$ cat src/rtl/control_sequencer.sv
// Hard-wired fetch/execute sequencer for 3-operand ALU instructions, with halt/start control,
// a memory-wait timeout and a retired-instruction counter.
module control_sequencer #(
  parameter int unsigned NUM_REGS    = 16,
  parameter int unsigned MEM_TIMEOUT = 15
) (
  input  logic                Clock,
  input  logic                Reset_n,
  input  logic                Start,
  input  logic                Stop,
  input  logic [31:0]         IR_Q,
  input  logic                Mem_Ready,
  output logic                PC_Out,
  output logic                MAR_In,
  output logic                IncPC,
  output logic                PC_In,
  output logic                Read,
  output logic                MDR_In,
  output logic                MDR_Out,
  output logic                IR_In,
  output logic                Y_In,
  output logic                Z_In,
  output logic                ZLO_Out,
  output logic [4:0]          CONTROL,
  output logic [NUM_REGS-1:0] R_In,
  output logic [NUM_REGS-1:0] R_Out,
  output logic                Run,
  output logic                Fault,
  output logic [31:0]         Instr_Count
);

  typedef enum logic [3:0] {
    StHalt, StT0, StT1, StT2, StT3, StT4, StT5, StT6, StFault
  } state_e;

  state_e      state_q;
  logic [3:0]  wait_q;
  logic [31:0] count_q;

  logic [4:0] op;
  logic [3:0] ra, rb, rc;
  logic       is_alu, is_nop, is_halt;
  logic       unused_ir;

  assign op        = IR_Q[31:27];
  assign ra        = IR_Q[26:23];
  assign rb        = IR_Q[22:19];
  assign rc        = IR_Q[18:15];
  assign unused_ir = ^IR_Q[14:0];
  assign is_alu    = (op <= 5'h0C);
  assign is_nop    = (op == 5'h1A);
  assign is_halt   = (op == 5'h1B);

  always_ff @(posedge Clock or negedge Reset_n) begin
    if (!Reset_n) begin
      state_q <= StHalt;
      wait_q  <= '0;
      count_q <= '0;
    end else begin
      unique case (state_q)
        StHalt: if (Start) state_q <= StT0;
        StT0:   state_q <= StT1;
        StT1:   state_q <= StT2;
        StT2: begin
          if (Mem_Ready) begin
            state_q <= StT3;
            wait_q  <= '0;
          end else if (wait_q == 4'(MEM_TIMEOUT - 1)) begin
            state_q <= StFault;
            wait_q  <= '0;
          end else begin
            wait_q <= wait_q + 4'd1;
          end
        end
        StT3: state_q <= StT4;
        StT4: begin
          if (is_alu) begin
            state_q <= StT5;
          end else if (is_nop || is_halt) begin
            count_q <= count_q + 32'd1;
            state_q <= (Stop || is_halt) ? StHalt : StT0;
          end else begin
            state_q <= StFault;
          end
        end
        StT5: state_q <= StT6;
        StT6: begin
          count_q <= count_q + 32'd1;
          state_q <= Stop ? StHalt : StT0;
        end
        StFault: state_q <= StFault;
        default: state_q <= StHalt;
      endcase
    end
  end

  // Strobes decode from state; T4/T5/T6 also use the IR fields, which are stable from T4 on.
  always_comb begin
    PC_Out  = 1'b0;
    MAR_In  = 1'b0;
    IncPC   = 1'b0;
    PC_In   = 1'b0;
    Read    = 1'b0;
    MDR_In  = 1'b0;
    MDR_Out = 1'b0;
    IR_In   = 1'b0;
    Y_In    = 1'b0;
    Z_In    = 1'b0;
    ZLO_Out = 1'b0;
    CONTROL = 5'd0;
    R_In    = '0;
    R_Out   = '0;
    unique case (state_q)
      StT0: begin
        PC_Out = 1'b1;
        MAR_In = 1'b1;
        IncPC  = 1'b1;
        Z_In   = 1'b1;
      end
      StT1: begin
        ZLO_Out = 1'b1;
        PC_In   = 1'b1;
      end
      StT2: begin
        Read   = 1'b1;
        MDR_In = Mem_Ready;
      end
      StT3: begin
        MDR_Out = 1'b1;
        IR_In   = 1'b1;
      end
      StT4: begin
        if (is_alu) begin
          R_Out = NUM_REGS'(1) << rb;
          Y_In  = 1'b1;
        end
      end
      StT5: begin
        R_Out   = NUM_REGS'(1) << rc;
        CONTROL = op;
        Z_In    = 1'b1;
      end
      StT6: begin
        ZLO_Out = 1'b1;
        R_In    = NUM_REGS'(1) << ra;
      end
      default: ;
    endcase
  end

  assign Run         = (state_q != StHalt) && (state_q != StFault);
  assign Fault       = (state_q == StFault);
  assign Instr_Count = count_q;

endmodule
$ cat config.mk
export PLATFORM = ihp-sg13g2
export DESIGN_NAME = control_sequencer
export DESIGN_NICKNAME = d
export VERILOG_FILES = /design/src/rtl/control_sequencer.sv
export SDC_FILE = /design/constraint.sdc
export NUM_CORES = 1
export LEC_CHECK = 0
export ABC_AREA = 1
export BUFFER_PORTS_ARGS = -buffer_cell sg13g2_buf_1
export CAP_MARGIN = 10
export CORE_ASPECT_RATIO = 1.25
export CORE_MARGIN = 25
export CORE_UTILIZATION = 50
export DETAILED_ROUTE_END_ITERATION = 12
export HOLD_SLACK_MARGIN = 0.12
export PLACE_DENSITY = 0.83
export SLEW_MARGIN = 15
export SYNTH_ARGS = -nofsm -noshare
export SYNTH_HDL_FRONTEND = slang
export SYNTH_SLANG_ARGS = --single-unit
$ cat constraint.sdc
create_clock -name Clock -period 4.6 [get_ports Clock]
set_input_delay 0.92 -clock Clock [delete_from_list [all_inputs] [get_ports Clock]]
set_output_delay 0.92 -clock Clock [all_outputs]
set_load 0.01 [all_outputs]
==> key figures, run 1 <==
Timing
  • Final hold violation count: 0
  • Final number of max-transition violations: 0
  • Worst-case clock skew: 0.00499 ns
  • Final number of setup-violating endpoints: 0
  • Unrepaired setup endpoints after global routing: false
  • Setup ws final: 1.71 ns
  • Setup TNS: 0 ns
  • Max transition margin: 89.1%
  • Crit share post-route: 62.8%
  • Pins over their fanout limit: 0
  • Maximum clock frequency: 346 MHz
  • Worst Max-Slew Pin Slew: 0.274 ns
  • Time the final worst path needs with I/O delays and setup: 2.89 ns

Clock network
  • CTS Root Buffer Type: sg13g2_buf_4
  • CTS tree: done
  • Number of buffers added for setup after CTS: 0
  • # resized after CTS: 0
  • Total number of H-tree levels: 3
  • Largest buffer count on any clock path: 2
  • Clock sink count: 40
  • Number of hold buffers added after CTS: 0
  • TritonCTS buffer count: 9
  • Worst skew pair latency: 0.22 ns
  • Clock transition time at the flip-flop clock pins of the worst setup and hold paths: 0.04 ns

Logic synthesis
  • Synth unique cells: 25
  • Share of the yosys chip area belonging to registers: 45.6%
  • Average footprint of a synthesized cell: 14.2 sq um
  • Netlist area before placement: 4300 sq um
  • Synth Instances: 303
  • Prevailing post-synth register cell: sg13g2_dfrbpq_1
  • Flip-flop and latch count after synthesis: 40
  • Synthesized Nets: 340
  • Yosys synthesis warning count: 1

Detailed routing
  • Iter 0 DRT Violations: 186
  • Routed wire per std cell: 23.5 um
  • Iteration count of the initial detailed-routing pass: 4
  • Residual antenna-violating net count after detailed routing: 0
  • Total wire length after detailed routing: 9.77 mm
  • # DRC: 0
  • Number of vias after detailed routing: 2387
  • Routed via count divided by cell count: 5.74

Cells and area
  • Number of filler instances in the final layout: 462
  • Area of all placed cells without fillers: 5180 sq um
  • Post-synthesis to final-layout area growth: 20.6%
  • Most used cells in the layout excluding fill and tap cells: 114 x sg13g2_buf_1, 44 x sg13g2_inv_1, 40 x sg13g2_dfrbpq_1, 30 x sg13g2_nor2_1, 30 x sg13g2_nand2_1
  • Area of the multi-input gates: 2000 sq um
  • ANT cells: 0
  • Layout cell share with drive strength beyond 1: 4.09%
  • Non-filler instance count after layout: 416
  • Flip-flop and latch area: 1960 sq um
  • Most common library cell in the layout ignoring fill and taps: sg13g2_buf_1
  • Net count reported at finish: 455

Die
  • Std-Cell Core Area: 8380 sq um
  • Die extent in x: 133 um
  • Vertical extent of the die: 154 um
  • Cell row count: 27
  • Initial core utilization: 51.3%
  • Inserted tap cell count: 0
  • DIE AREA: 20400 sq um
  • I/O pin total: 119

Pwr
  • Combinational group share of total power: 22.2%
  • Leakage dissipation: 219 nW
  • PwrDens: 173 nW/um^2
  • Int Pwr: 0.000668 W
  • Proportion of power drawn by the clock network: 15.8%
  • IR Drop Worst-Case VDD: 0.00719 V
  • Total net switching power: 0.000228 W
  • Flop pwr share: 62.0%
  • Overall power consumption: 0.000896 W
  • Switching part of the total power: 25.5%

Min path
  • Type of the tightest min-delay check: reg2reg

Global routing
  • Sum of overflow across all layers after global routing: 0
  • Global-route wire length before repair: 15.1 mm
  • Number of antenna violations at the first check in global routing: 0
  • Largest net degree at the start of global routing: 9
  • Via count of the first global-routing pass: 2259
  • Tot GR Track Use: 6.68%

Setup path
  • Peak fanout along the critical path: 8
  • Critical path required time: 3.68 ns
  • CP startpoint: IR_Q[27]
  • Launching element type of the critical path: input port
  • Critical path capture point: R_Out[6]
  • Reg-to-Reg End: Instr_Count[29]
  • WS Path Type: in2out
  • Setup slack, reg-to-reg: 2.26 ns
  • Kind of end point of the critical path: output pin
  • Depth of the most critical reg-to-reg path: 11
  • Arrival time at the worst endpoint: 1.97 ns
  • Startpoint of the lowest-slack register-to-register path: state_q[0]

Placed design
  • Sum of net half-perimeters after detailed placement: 8.40 mm
  • Number of port buffers: 103
  • Setup WS pre-CTS: 1.48 ns
  • Global placer's final weighted congestion: 0.576
  • Placed cells: 407
  • Post-DP Area: 5050 sq um

Flow run
  • Max capacitance violation total: 0

Run status
  • Run status: finished clean
[critical path, cell delays in order]
cell	delay (ns)
sg13g2_buf_1	0.06
sg13g2_inv_1	0.05
sg13g2_a21oi_1	0.07
sg13g2_nor2_1	0.08
sg13g2_nand2_1	0.10
sg13g2_inv_1	0.07
sg13g2_buf_1	0.15
sg13g2_buf_1	0.17
sg13g2_nand3_1	0.11
sg13g2_o21ai_1	0.06
sg13g2_buf_1	0.13
[layout make-up]
type / instances / area share [%]
clock buffers: 9 / 2.52
inverters: 46 / 5.04
multi-input cells: 207 / 38.7
flip-flops and latches: 40 / 37.8
repair buffers: 114 / 16.0
[metal layers]
metal | vias up | routed length [um] | GRT usage (%)
Metal2 | 1023 | 5180 | 18.1
Metal3 | 89 | 4180 | 9.64
Metal5 | - | 0 | 0
Metal1 | 1275 | - | -
Metal4 | 0 | 408 | 0
[synth_stat cells (3+ instances only)]
cell	count	area share (%)
sg13g2_nor3_2	3	1.1
sg13g2_nand4_1	15	3.8
sg13g2_buf_1	10	1.7
sg13g2_inv_1	44	5.6
sg13g2_xnor2_1	14	4.7
sg13g2_xor2_1	9	3.0
sg13g2_nand2_1	30	5.1
sg13g2_nor4_1	18	4.6
sg13g2_nor2_1	30	5.1
sg13g2_nor3_1	10	2.1
sg13g2_dfrbpq_1	40	46
sg13g2_nor2b_1	11	2.3
sg13g2_nand3_1	22	4.6
sg13g2_o21ai_1	23	4.9
sg13g2_a21oi_1	11	2.3
[worst min path at each step]
stage | from | end | slack (ns) | depth (start not counted)
CTS | Instr_Count[31] | Instr_Count[31] | 0.28 | 1
global route | Instr_Count[5] | Instr_Count[5] | 0.30 | 1
finish | Instr_Count[31] | Instr_Count[31] | 0.28 | 1
detailed placement | Instr_Count[31] | Instr_Count[31] | 0.27 | 1
floorplan | wait_q[3] | wait_q[3] | 0.27 | 2
global placement | Instr_Count[31] | Instr_Count[31] | 0.27 | 1
[power groups by stage]
stage | combinational [W] | sequential [W] | clock (W)
4_1_cts | 0.000202 | 0.000556 | 0.000146
3_5_place_dp | 0.000202 | 0.000561 | 0
3_3_place_gp | 0.000197 | 0.000561 | 0
5_1_grt | 0.000228 | 0.000560 | 0.000161
6_report | 0.000199 | 0.000556 | 0.000142
2_1_floorplan | 0.000128 | 0.000557 | 0
[registers in the layout (all words and copies together) (netlist names)]
register,flops
Instr_Count,32
wait_q,4
state_q,4
[metrics by stage]
| stage | util, % | hold WS, ns |
|---|---|---|
| floorplan | - | 0.271 |
| global placement | 60.3 | 0.268 |
| detailed placement | 60.3 | 0.270 |
| CTS | 61.9 | 0.281 |
| global route | 61.9 | 0.300 |
| finish | 61.9 | 0.277 |
[cell families after synthesis]
logic type | count (synthesis) | synth area share [%]
and+or+nand+nor | 147 | 30.8
buffers and inverters | 56 | 7.77
DFF | 40 | 45.6
AOI/OAI and AO/OA | 37 | 8.07
xor gates and xnor gates | 23 | 7.77
(Power assumes the default switching activity.)
==> inputs of run 2 (changes only) <==
--- a/config.mk
+++ b/config.mk
@@ -5,15 +5,15 @@
 export SDC_FILE = /design/constraint.sdc
 export NUM_CORES = 1
 export LEC_CHECK = 0
-export ABC_AREA = 1
+export ABC_AREA = 0
 export BUFFER_PORTS_ARGS = -buffer_cell sg13g2_buf_1
 export CAP_MARGIN = 10
 export CORE_ASPECT_RATIO = 1.25
 export CORE_MARGIN = 25
-export CORE_UTILIZATION = 50
+export CORE_UTILIZATION = 44
 export DETAILED_ROUTE_END_ITERATION = 12
 export HOLD_SLACK_MARGIN = 0.12
-export PLACE_DENSITY = 0.83
+export PLACE_DENSITY = 0.78
 export SLEW_MARGIN = 15
 export SYNTH_ARGS = -nofsm -noshare
 export SYNTH_HDL_FRONTEND = slang
==> constraint.sdc (replaced) <==
create_clock -name Clock -period 2.5 [get_ports Clock]
set_input_delay 0.5 -clock Clock [delete_from_list [all_inputs] [get_ports Clock]]
set_output_delay 0.5 -clock Clock [all_outputs]
set_load 0.01 [all_outputs]
==> run 2 against run 1 <==
Compared with the run above:
- clock power grew 84%
- clock skew shrank 0.00082 ns
- final cell count shrank 5.3%
==> key figures, run 2 <==
Die
  • Die extent in x: 139 um
  • Inserted tap cell count: 0
  • Std-Cell Core Area: 9300 sq um
  • Initial core utilization: 46.5%
  • Cell row count: 28
  • I/O pin total: 119
  • DIE AREA: 22300 sq um
  • Vertical extent of the die: 161 um

Cells and area
  • Post-synthesis to final-layout area growth: 19.7%
  • Net count reported at finish: 433
  • Layout cell share with drive strength beyond 1: 3.30%
  • Most common library cell in the layout ignoring fill and taps: sg13g2_buf_1
  • ANT cells: 0
  • Most used cells in the layout excluding fill and tap cells: 114 x sg13g2_buf_1, 40 x sg13g2_dfrbpq_1, 36 x sg13g2_nand2_1, 26 x sg13g2_xnor2_1, 24 x sg13g2_o21ai_1
  • Number of filler instances in the final layout: 540
  • Flip-flop count of the largest register, all copies and words added: 32

Setup path
  • Startpoint of the lowest-slack register-to-register path: state_q[3]
  • Kind of end point of the critical path: output pin
  • Reg-to-Reg End: Instr_Count[24]
  • Arrival time at the worst endpoint: 1.55 ns
  • Setup slack, reg-to-reg: 0.85 ns
  • Depth of the most critical reg-to-reg path: 6
  • Launching element type of the critical path: register
  • Peak fanout along the critical path: 6
  • WS Path Type: reg2out
  • Critical path required time: 2.00 ns

Timing
  • Final number of max-transition violations: 0
  • Max transition margin: 85.6%
  • Hold slack: 0.279 ns
  • Maximum clock frequency: 489 MHz
  • Setup TNS: 0 ns
  • Pins over their fanout limit: 0
  • Unrepaired setup endpoints after global routing: false
  • Final number of setup-violating endpoints: 0
  • Time the final worst path needs with I/O delays and setup: 2.05 ns
  • Crit share post-route: 81.8%
  • Worst Max-Slew Pin Slew: 0.361 ns
  • Final hold violation count: 0
  • Worst-case clock skew: 0.00417 ns

Logic synthesis
  • Share of the yosys chip area belonging to registers: 45.4%
  • Synthesized Nets: 318
  • Cell with the most instances after synthesis: sg13g2_dfrbpq_1
  • Fraction of synthesized cell area taken by the top area cell type: 45.4%
  • Netlist area before placement: 4320 sq um
  • Average footprint of a synthesized cell: 15.4 sq um
  • Synth unique cells: 27
  • Synth Instances: 281
  • Yosys synthesis warning count: 1
  • Leading post-synthesis cells by instance count: 40 x sg13g2_dfrbpq_1, 36 x sg13g2_nand2_1, 26 x sg13g2_xnor2_1, 24 x sg13g2_o21ai_1, 23 x sg13g2_nor2_1
  • Top cells by area, synth: sg13g2_dfrbpq_1 45%, sg13g2_xnor2_1 8.7%, sg13g2_nand2_1 6.0%
  • Largest area contributor in the netlist: sg13g2_dfrbpq_1
  • Prevailing post-synth register cell: sg13g2_dfrbpq_1
  • Flip-flop and latch count after synthesis: 40

Clock network
  • Largest buffer count on any clock path: 2
  • Clock transition time at the flip-flop clock pins of the worst setup and hold paths: 0.04 ns
  • Total number of H-tree levels: 3
  • CTS Root Buffer Type: sg13g2_buf_4
  • CTS tree: done
  • # resized after CTS: 0
  • TritonCTS buffer count: 9
  • Number of buffers added for setup after CTS: 0
  • Clock sink count: 40
  • Worst skew pair latency: 0.22 ns
  • Number of hold buffers added after CTS: 0

Global routing
  • Global-route wire length before repair: 15.6 mm
  • Number of antenna violations at the first check in global routing: 0
  • Largest net degree at the start of global routing: 9
  • Tot GR Track Use: 6.34%
  • Sum of overflow across all layers after global routing: 0
  • Via count of the first global-routing pass: 2344

Pwr
  • Leakage dissipation: 273 nW
  • Overall power consumption: 0.00169 W
  • PwrDens: 327 nW/um^2
  • IR Drop Worst-Case VDD: 0.00237 V

Detailed routing
  • Routed wire per std cell: 25.7 um
  • Routed length on Metal2: 5.04 mm
  • Iteration count of the initial detailed-routing pass: 4
  • Detail Route Metal4 WL: 244 um
  • Number of vias after detailed routing: 2287
  • Total wire length after detailed routing: 10.1 mm
  • # DRC: 0
  • Iter 0 DRT Violations: 152
  • Wire length on Metal3: 4.85 mm
  • Residual antenna-violating net count after detailed routing: 0
  • Routed via count divided by cell count: 5.80

Min path
  • End point of the most critical hold path: Instr_Count[31]
  • Type of the tightest min-delay check: reg2reg
  • Worst hold path cell count: 1
  • Origin of the worst min-delay path: Instr_Count[31]

Placed design
  • Number of port buffers: 103
  • Global placer's final weighted congestion: 0.583
  • Sum of net half-perimeters after detailed placement: 8.59 mm

Run status
  • Run status: finished clean

Flow run
  • Max capacitance violation total: 0
run 2: changes by cell type in the layout (fill, tap and decap cells not counted), sizes merged, moves of 4 or more:
cell | previous run | this run
nor2 | 30 | 23
nor4 | 18 | 5
nand2 | 32 | 36
a21oi | 12 | 6
nand2b | 1 | 12
nor2b | 11 | 4
inv | 46 | 11
xnor2 | 14 | 26
and2 | 1 | 13
run 2: cell type report:
cell class	count	area [sq um]	area share, %
multi-input cells	220	2190	42.4
flip-flops and latches	40	1960	37.9
repair buffers	114	827	16.0
clock buffers	9	131	2.53
inverters	11	59.9	1.16
run 2: cells by family after synthesis:
kind of cell,count (synthesis),synth area share (%)
AO/OA/AOI/OAI,32,6.89
XOR/XNOR,33,11.1
buffers and inverters,21,3.86
flip-flops,40,45.4
AND/OR/NAND/NOR,155,32.8
run 2: worst max path at each step:
stage | to | cells after the start | startpoint | slack (ns)
floorplan | R_Out[12] | 6 | IR_Q[28] | 0.78
global route | R_Out[15] | 7 | state_q[2] | 0.29
finish | R_Out[6] | 7 | state_q[1] | 0.45
global placement | R_Out[3] | 8 | IR_Q[27] | 0.53
CTS | R_Out[15] | 7 | state_q[2] | 0.49
detailed placement | R_Out[6] | 8 | IR_Q[27] | 0.50
run 2: metrics by stage:
step                utilization (%)  worst slack (ns)  cells  instance area [sq um]
CTS                            55.6             0.491    394                   5170
finish                         55.6             0.454    394                   5170
detailed placement             54.2             0.498    385                   5040
floorplan                         -             0.780    281                   4320
global placement               54.2             0.525    385                   5040
global route                   55.6             0.294    394                   5170
run 2: metal layers:
metal	vias up	share of wire, %	GRT usage [%]
Metal4	2	2.4	0.122
Metal3	42	48	10.6
Metal2	1019	50	15.2
Metal1	1224	-	-
Metal5	-	0.0099	0
run 2: critical path, cell delays in order (launching register included):
cell	delay (ns)
sg13g2_dfrbpq_1	0.21
sg13g2_buf_1	0.13
sg13g2_nor2_1	0.16
sg13g2_nand3b_1	0.23
sg13g2_inv_1	0.13
sg13g2_nand3b_1	0.19
sg13g2_o21ai_1	0.15
sg13g2_buf_1	0.12
run 2: power breakdown:
group          total, W  internal [W]  switching, W
combinational  0.000391      0.000150      0.000241
sequential      0.00104      0.000979     0.0000595
clock          0.000261      0.000132      0.000129
total           0.00169       0.00126      0.000429
==> inputs of run 3 (changes only) <==
--- a/config.mk
+++ b/config.mk
@@ -10,10 +10,10 @@
 export CAP_MARGIN = 10
 export CORE_ASPECT_RATIO = 1.25
 export CORE_MARGIN = 25
-export CORE_UTILIZATION = 44
+export CORE_UTILIZATION = 49
 export DETAILED_ROUTE_END_ITERATION = 12
 export HOLD_SLACK_MARGIN = 0.12
-export PLACE_DENSITY = 0.78
+export PLACE_DENSITY = 0.82
 export SLEW_MARGIN = 15
 export SYNTH_ARGS = -nofsm -noshare
 export SYNTH_HDL_FRONTEND = slang
==> constraint.sdc (replaced) <==
create_clock -name Clock -period 2 [get_ports Clock]
set_input_delay 0.4 -clock Clock [delete_from_list [all_inputs] [get_ports Clock]]
set_output_delay 0.4 -clock Clock [all_outputs]
set_load 0.01 [all_outputs]
==> run 3 against run 2 <==
Compared with the run above:
- clock-buffer cell count is the same
- final area grew 0.70%
- first-iteration DRC count is 24% lower
- utilization up 5.5 points
- total power is 24% higher
- routed wire length fell by 6.2%
- critical path depth shrank 1
- worst hold slack improved by 0.0098 ns
- sequential power up 25%
- via count is 3.1% lower
- critical endpoint is now R_Out[3]
- highest routed layer is now Metal4
==> key figures, run 3 (synthesis gave the netlist of run 2 again) <==
Run status
  • Run status: finished clean

Cells and area
  • Area of all placed cells without fillers: 5210 sq um
  • ANT cells: 0
  • Layout cell share with drive strength beyond 1: 3.26%
  • Most used cells in the layout excluding fill and tap cells: 119 x sg13g2_buf_1, 40 x sg13g2_dfrbpq_1, 36 x sg13g2_nand2_1, 26 x sg13g2_xnor2_1, 24 x sg13g2_o21ai_1
  • Most common library cell in the layout ignoring fill and taps: sg13g2_buf_1
  • Post-synthesis to final-layout area growth: 20.5%
  • Net count reported at finish: 438
  • Flip-flop count of the largest register, all copies and words added: 32

Die
  • Cell row count: 27
  • Initial core utilization: 50.7%
  • Die extent in x: 134 um
  • Std-Cell Core Area: 8520 sq um
  • Vertical extent of the die: 155 um
  • Inserted tap cell count: 0
  • I/O pin total: 119
  • DIE AREA: 20800 sq um

Clock network
  • CTS Root Buffer Type: sg13g2_buf_4
  • Total number of H-tree levels: 3
  • Worst skew pair latency: 0.22 ns
  • Clock transition time at the flip-flop clock pins of the worst setup and hold paths: 0.04 ns
  • Number of buffers added for setup after CTS: 0
  • TritonCTS buffer count: 9
  • Largest buffer count on any clock path: 2
  • # resized after CTS: 0
  • CTS tree: done
  • Clock sink count: 40
  • Number of hold buffers added after CTS: 0

Timing
  • Final number of setup-violating endpoints: 0
  • Pins over their fanout limit: 0
  • Setup ws final: 0.216 ns
  • Maximum clock frequency: 561 MHz
  • Crit share post-route: 89.2%
  • Setup TNS: 0 ns
  • Final hold violation count: 0
  • Final number of max-transition violations: 0
  • Worst Max-Slew Pin Slew: 0.311 ns
  • Max transition margin: 87.6%
  • Unrepaired setup endpoints after global routing: false
  • Worst-case clock skew: 0.00260 ns
  • Time the final worst path needs with I/O delays and setup: 1.78 ns

Detailed routing
  • Residual antenna-violating net count after detailed routing: 0
  • Iteration count of the initial detailed-routing pass: 4
  • # DRC: 0
  • Iter 0 DRT Violations: 115
  • Total wire length after detailed routing: 9.50 mm
  • Number of vias after detailed routing: 2215
  • Routed wire per std cell: 23.8 um
  • Routed via count divided by cell count: 5.55

Pwr
  • Overall power consumption: 0.00210 W
  • Leakage dissipation: 230 nW
  • PwrDens: 404 nW/um^2
  • IR Drop Worst-Case VDD: 0.00390 V

Placed design
  • Post-DP Area: 5080 sq um
  • Number of port buffers: 103
  • Global placer's final weighted congestion: 0.555
  • Setup WS pre-CTS: 0.244 ns
  • Sum of net half-perimeters after detailed placement: 8.17 mm

Setup path
  • Kind of end point of the critical path: output pin
  • Startpoint of the lowest-slack register-to-register path: state_q[3]
  • Critical path required time: 1.60 ns
  • Peak fanout along the critical path: 8
  • Arrival time at the worst endpoint: 1.38 ns
  • WS Path Type: reg2out
  • Cell family with most CP delay: simple AND/OR/NAND/NOR gates
  • Launching element type of the critical path: register
  • Cell breakdown of the critical path: nand2b_1, or2_1, nor3_1, nand3_1, o21ai_1, buf_1
  • CP startpoint: state_q[3]
  • Standard cell with the maximum stage delay on the critical path: sg13g2_dfrbpq_1
  • Max incr delay on CP: 0.25 ns
  • Buffering stage count on the worst path with inverters included: 1

Global routing
  • Number of antenna violations at the first check in global routing: 0
  • Tot GR Track Use: 6.56%
  • Largest net degree at the start of global routing: 9
  • Global-route wire length before repair: 15.1 mm
  • Via count of the first global-routing pass: 2306
  • Sum of overflow across all layers after global routing: 0

Min path
  • Type of the tightest min-delay check: reg2reg
  • Origin of the worst min-delay path: Instr_Count[31]

Flow run
  • Max capacitance violation total: 0
-- run 3: cell types whose count changed in the layout (fill, tap and decap cells not counted), sizes merged --
| cell | delta |
|---|---|
| buf | +5 |
-- run 3: path summary, 6_finish.rpt --
check	cells after the start	slack, ns	to
min reg2reg	1	0.29	Instr_Count[31]
max in group asynchronous	3	1.10	Instr_Count[20]
max reg2reg	8	0.50	Instr_Count[25]
min	1	0.29	Instr_Count[31]
max	6	0.22	R_Out[3]
min in group asynchronous	1	0.39	wait_q[1]
-- run 3: per-layer routing --
| layer | wire (um) | GRT usage [%] |
|---|---|---|
| Metal2 | 5100 | 16.9 |
| Metal3 | 4160 | 10.1 |
| Metal4 | 244 | 0 |
| Metal5 | 0 | 0 |
-- run 3: area by class of cell --
class / count / area, sq um
timing repair buffer: 119 / 864
sequential: 40 / 1960
inverter: 11 / 59.9
fill: 461 / 3320
multi-input combinational: 220 / 2190
clock buffer: 9 / 131
-- run 3: through the flow --
step	hold WS, ns	util (%)	instances
global route	0.309	61.1	399
CTS	0.290	61.1	399
floorplan	0.286	-	281
global placement	0.269	59.6	390
detailed placement	0.279	59.6	390
finish	0.288	61.1	399
-- run 3: report_power, final --
part	internal, W	total, W	switching (W)
Combinational	0.000192	0.000479	0.000288
Sequential	0.00122	0.00130	0.0000783
Clock	0.000164	0.000321	0.000156
Total	0.00158	0.00210	0.000522
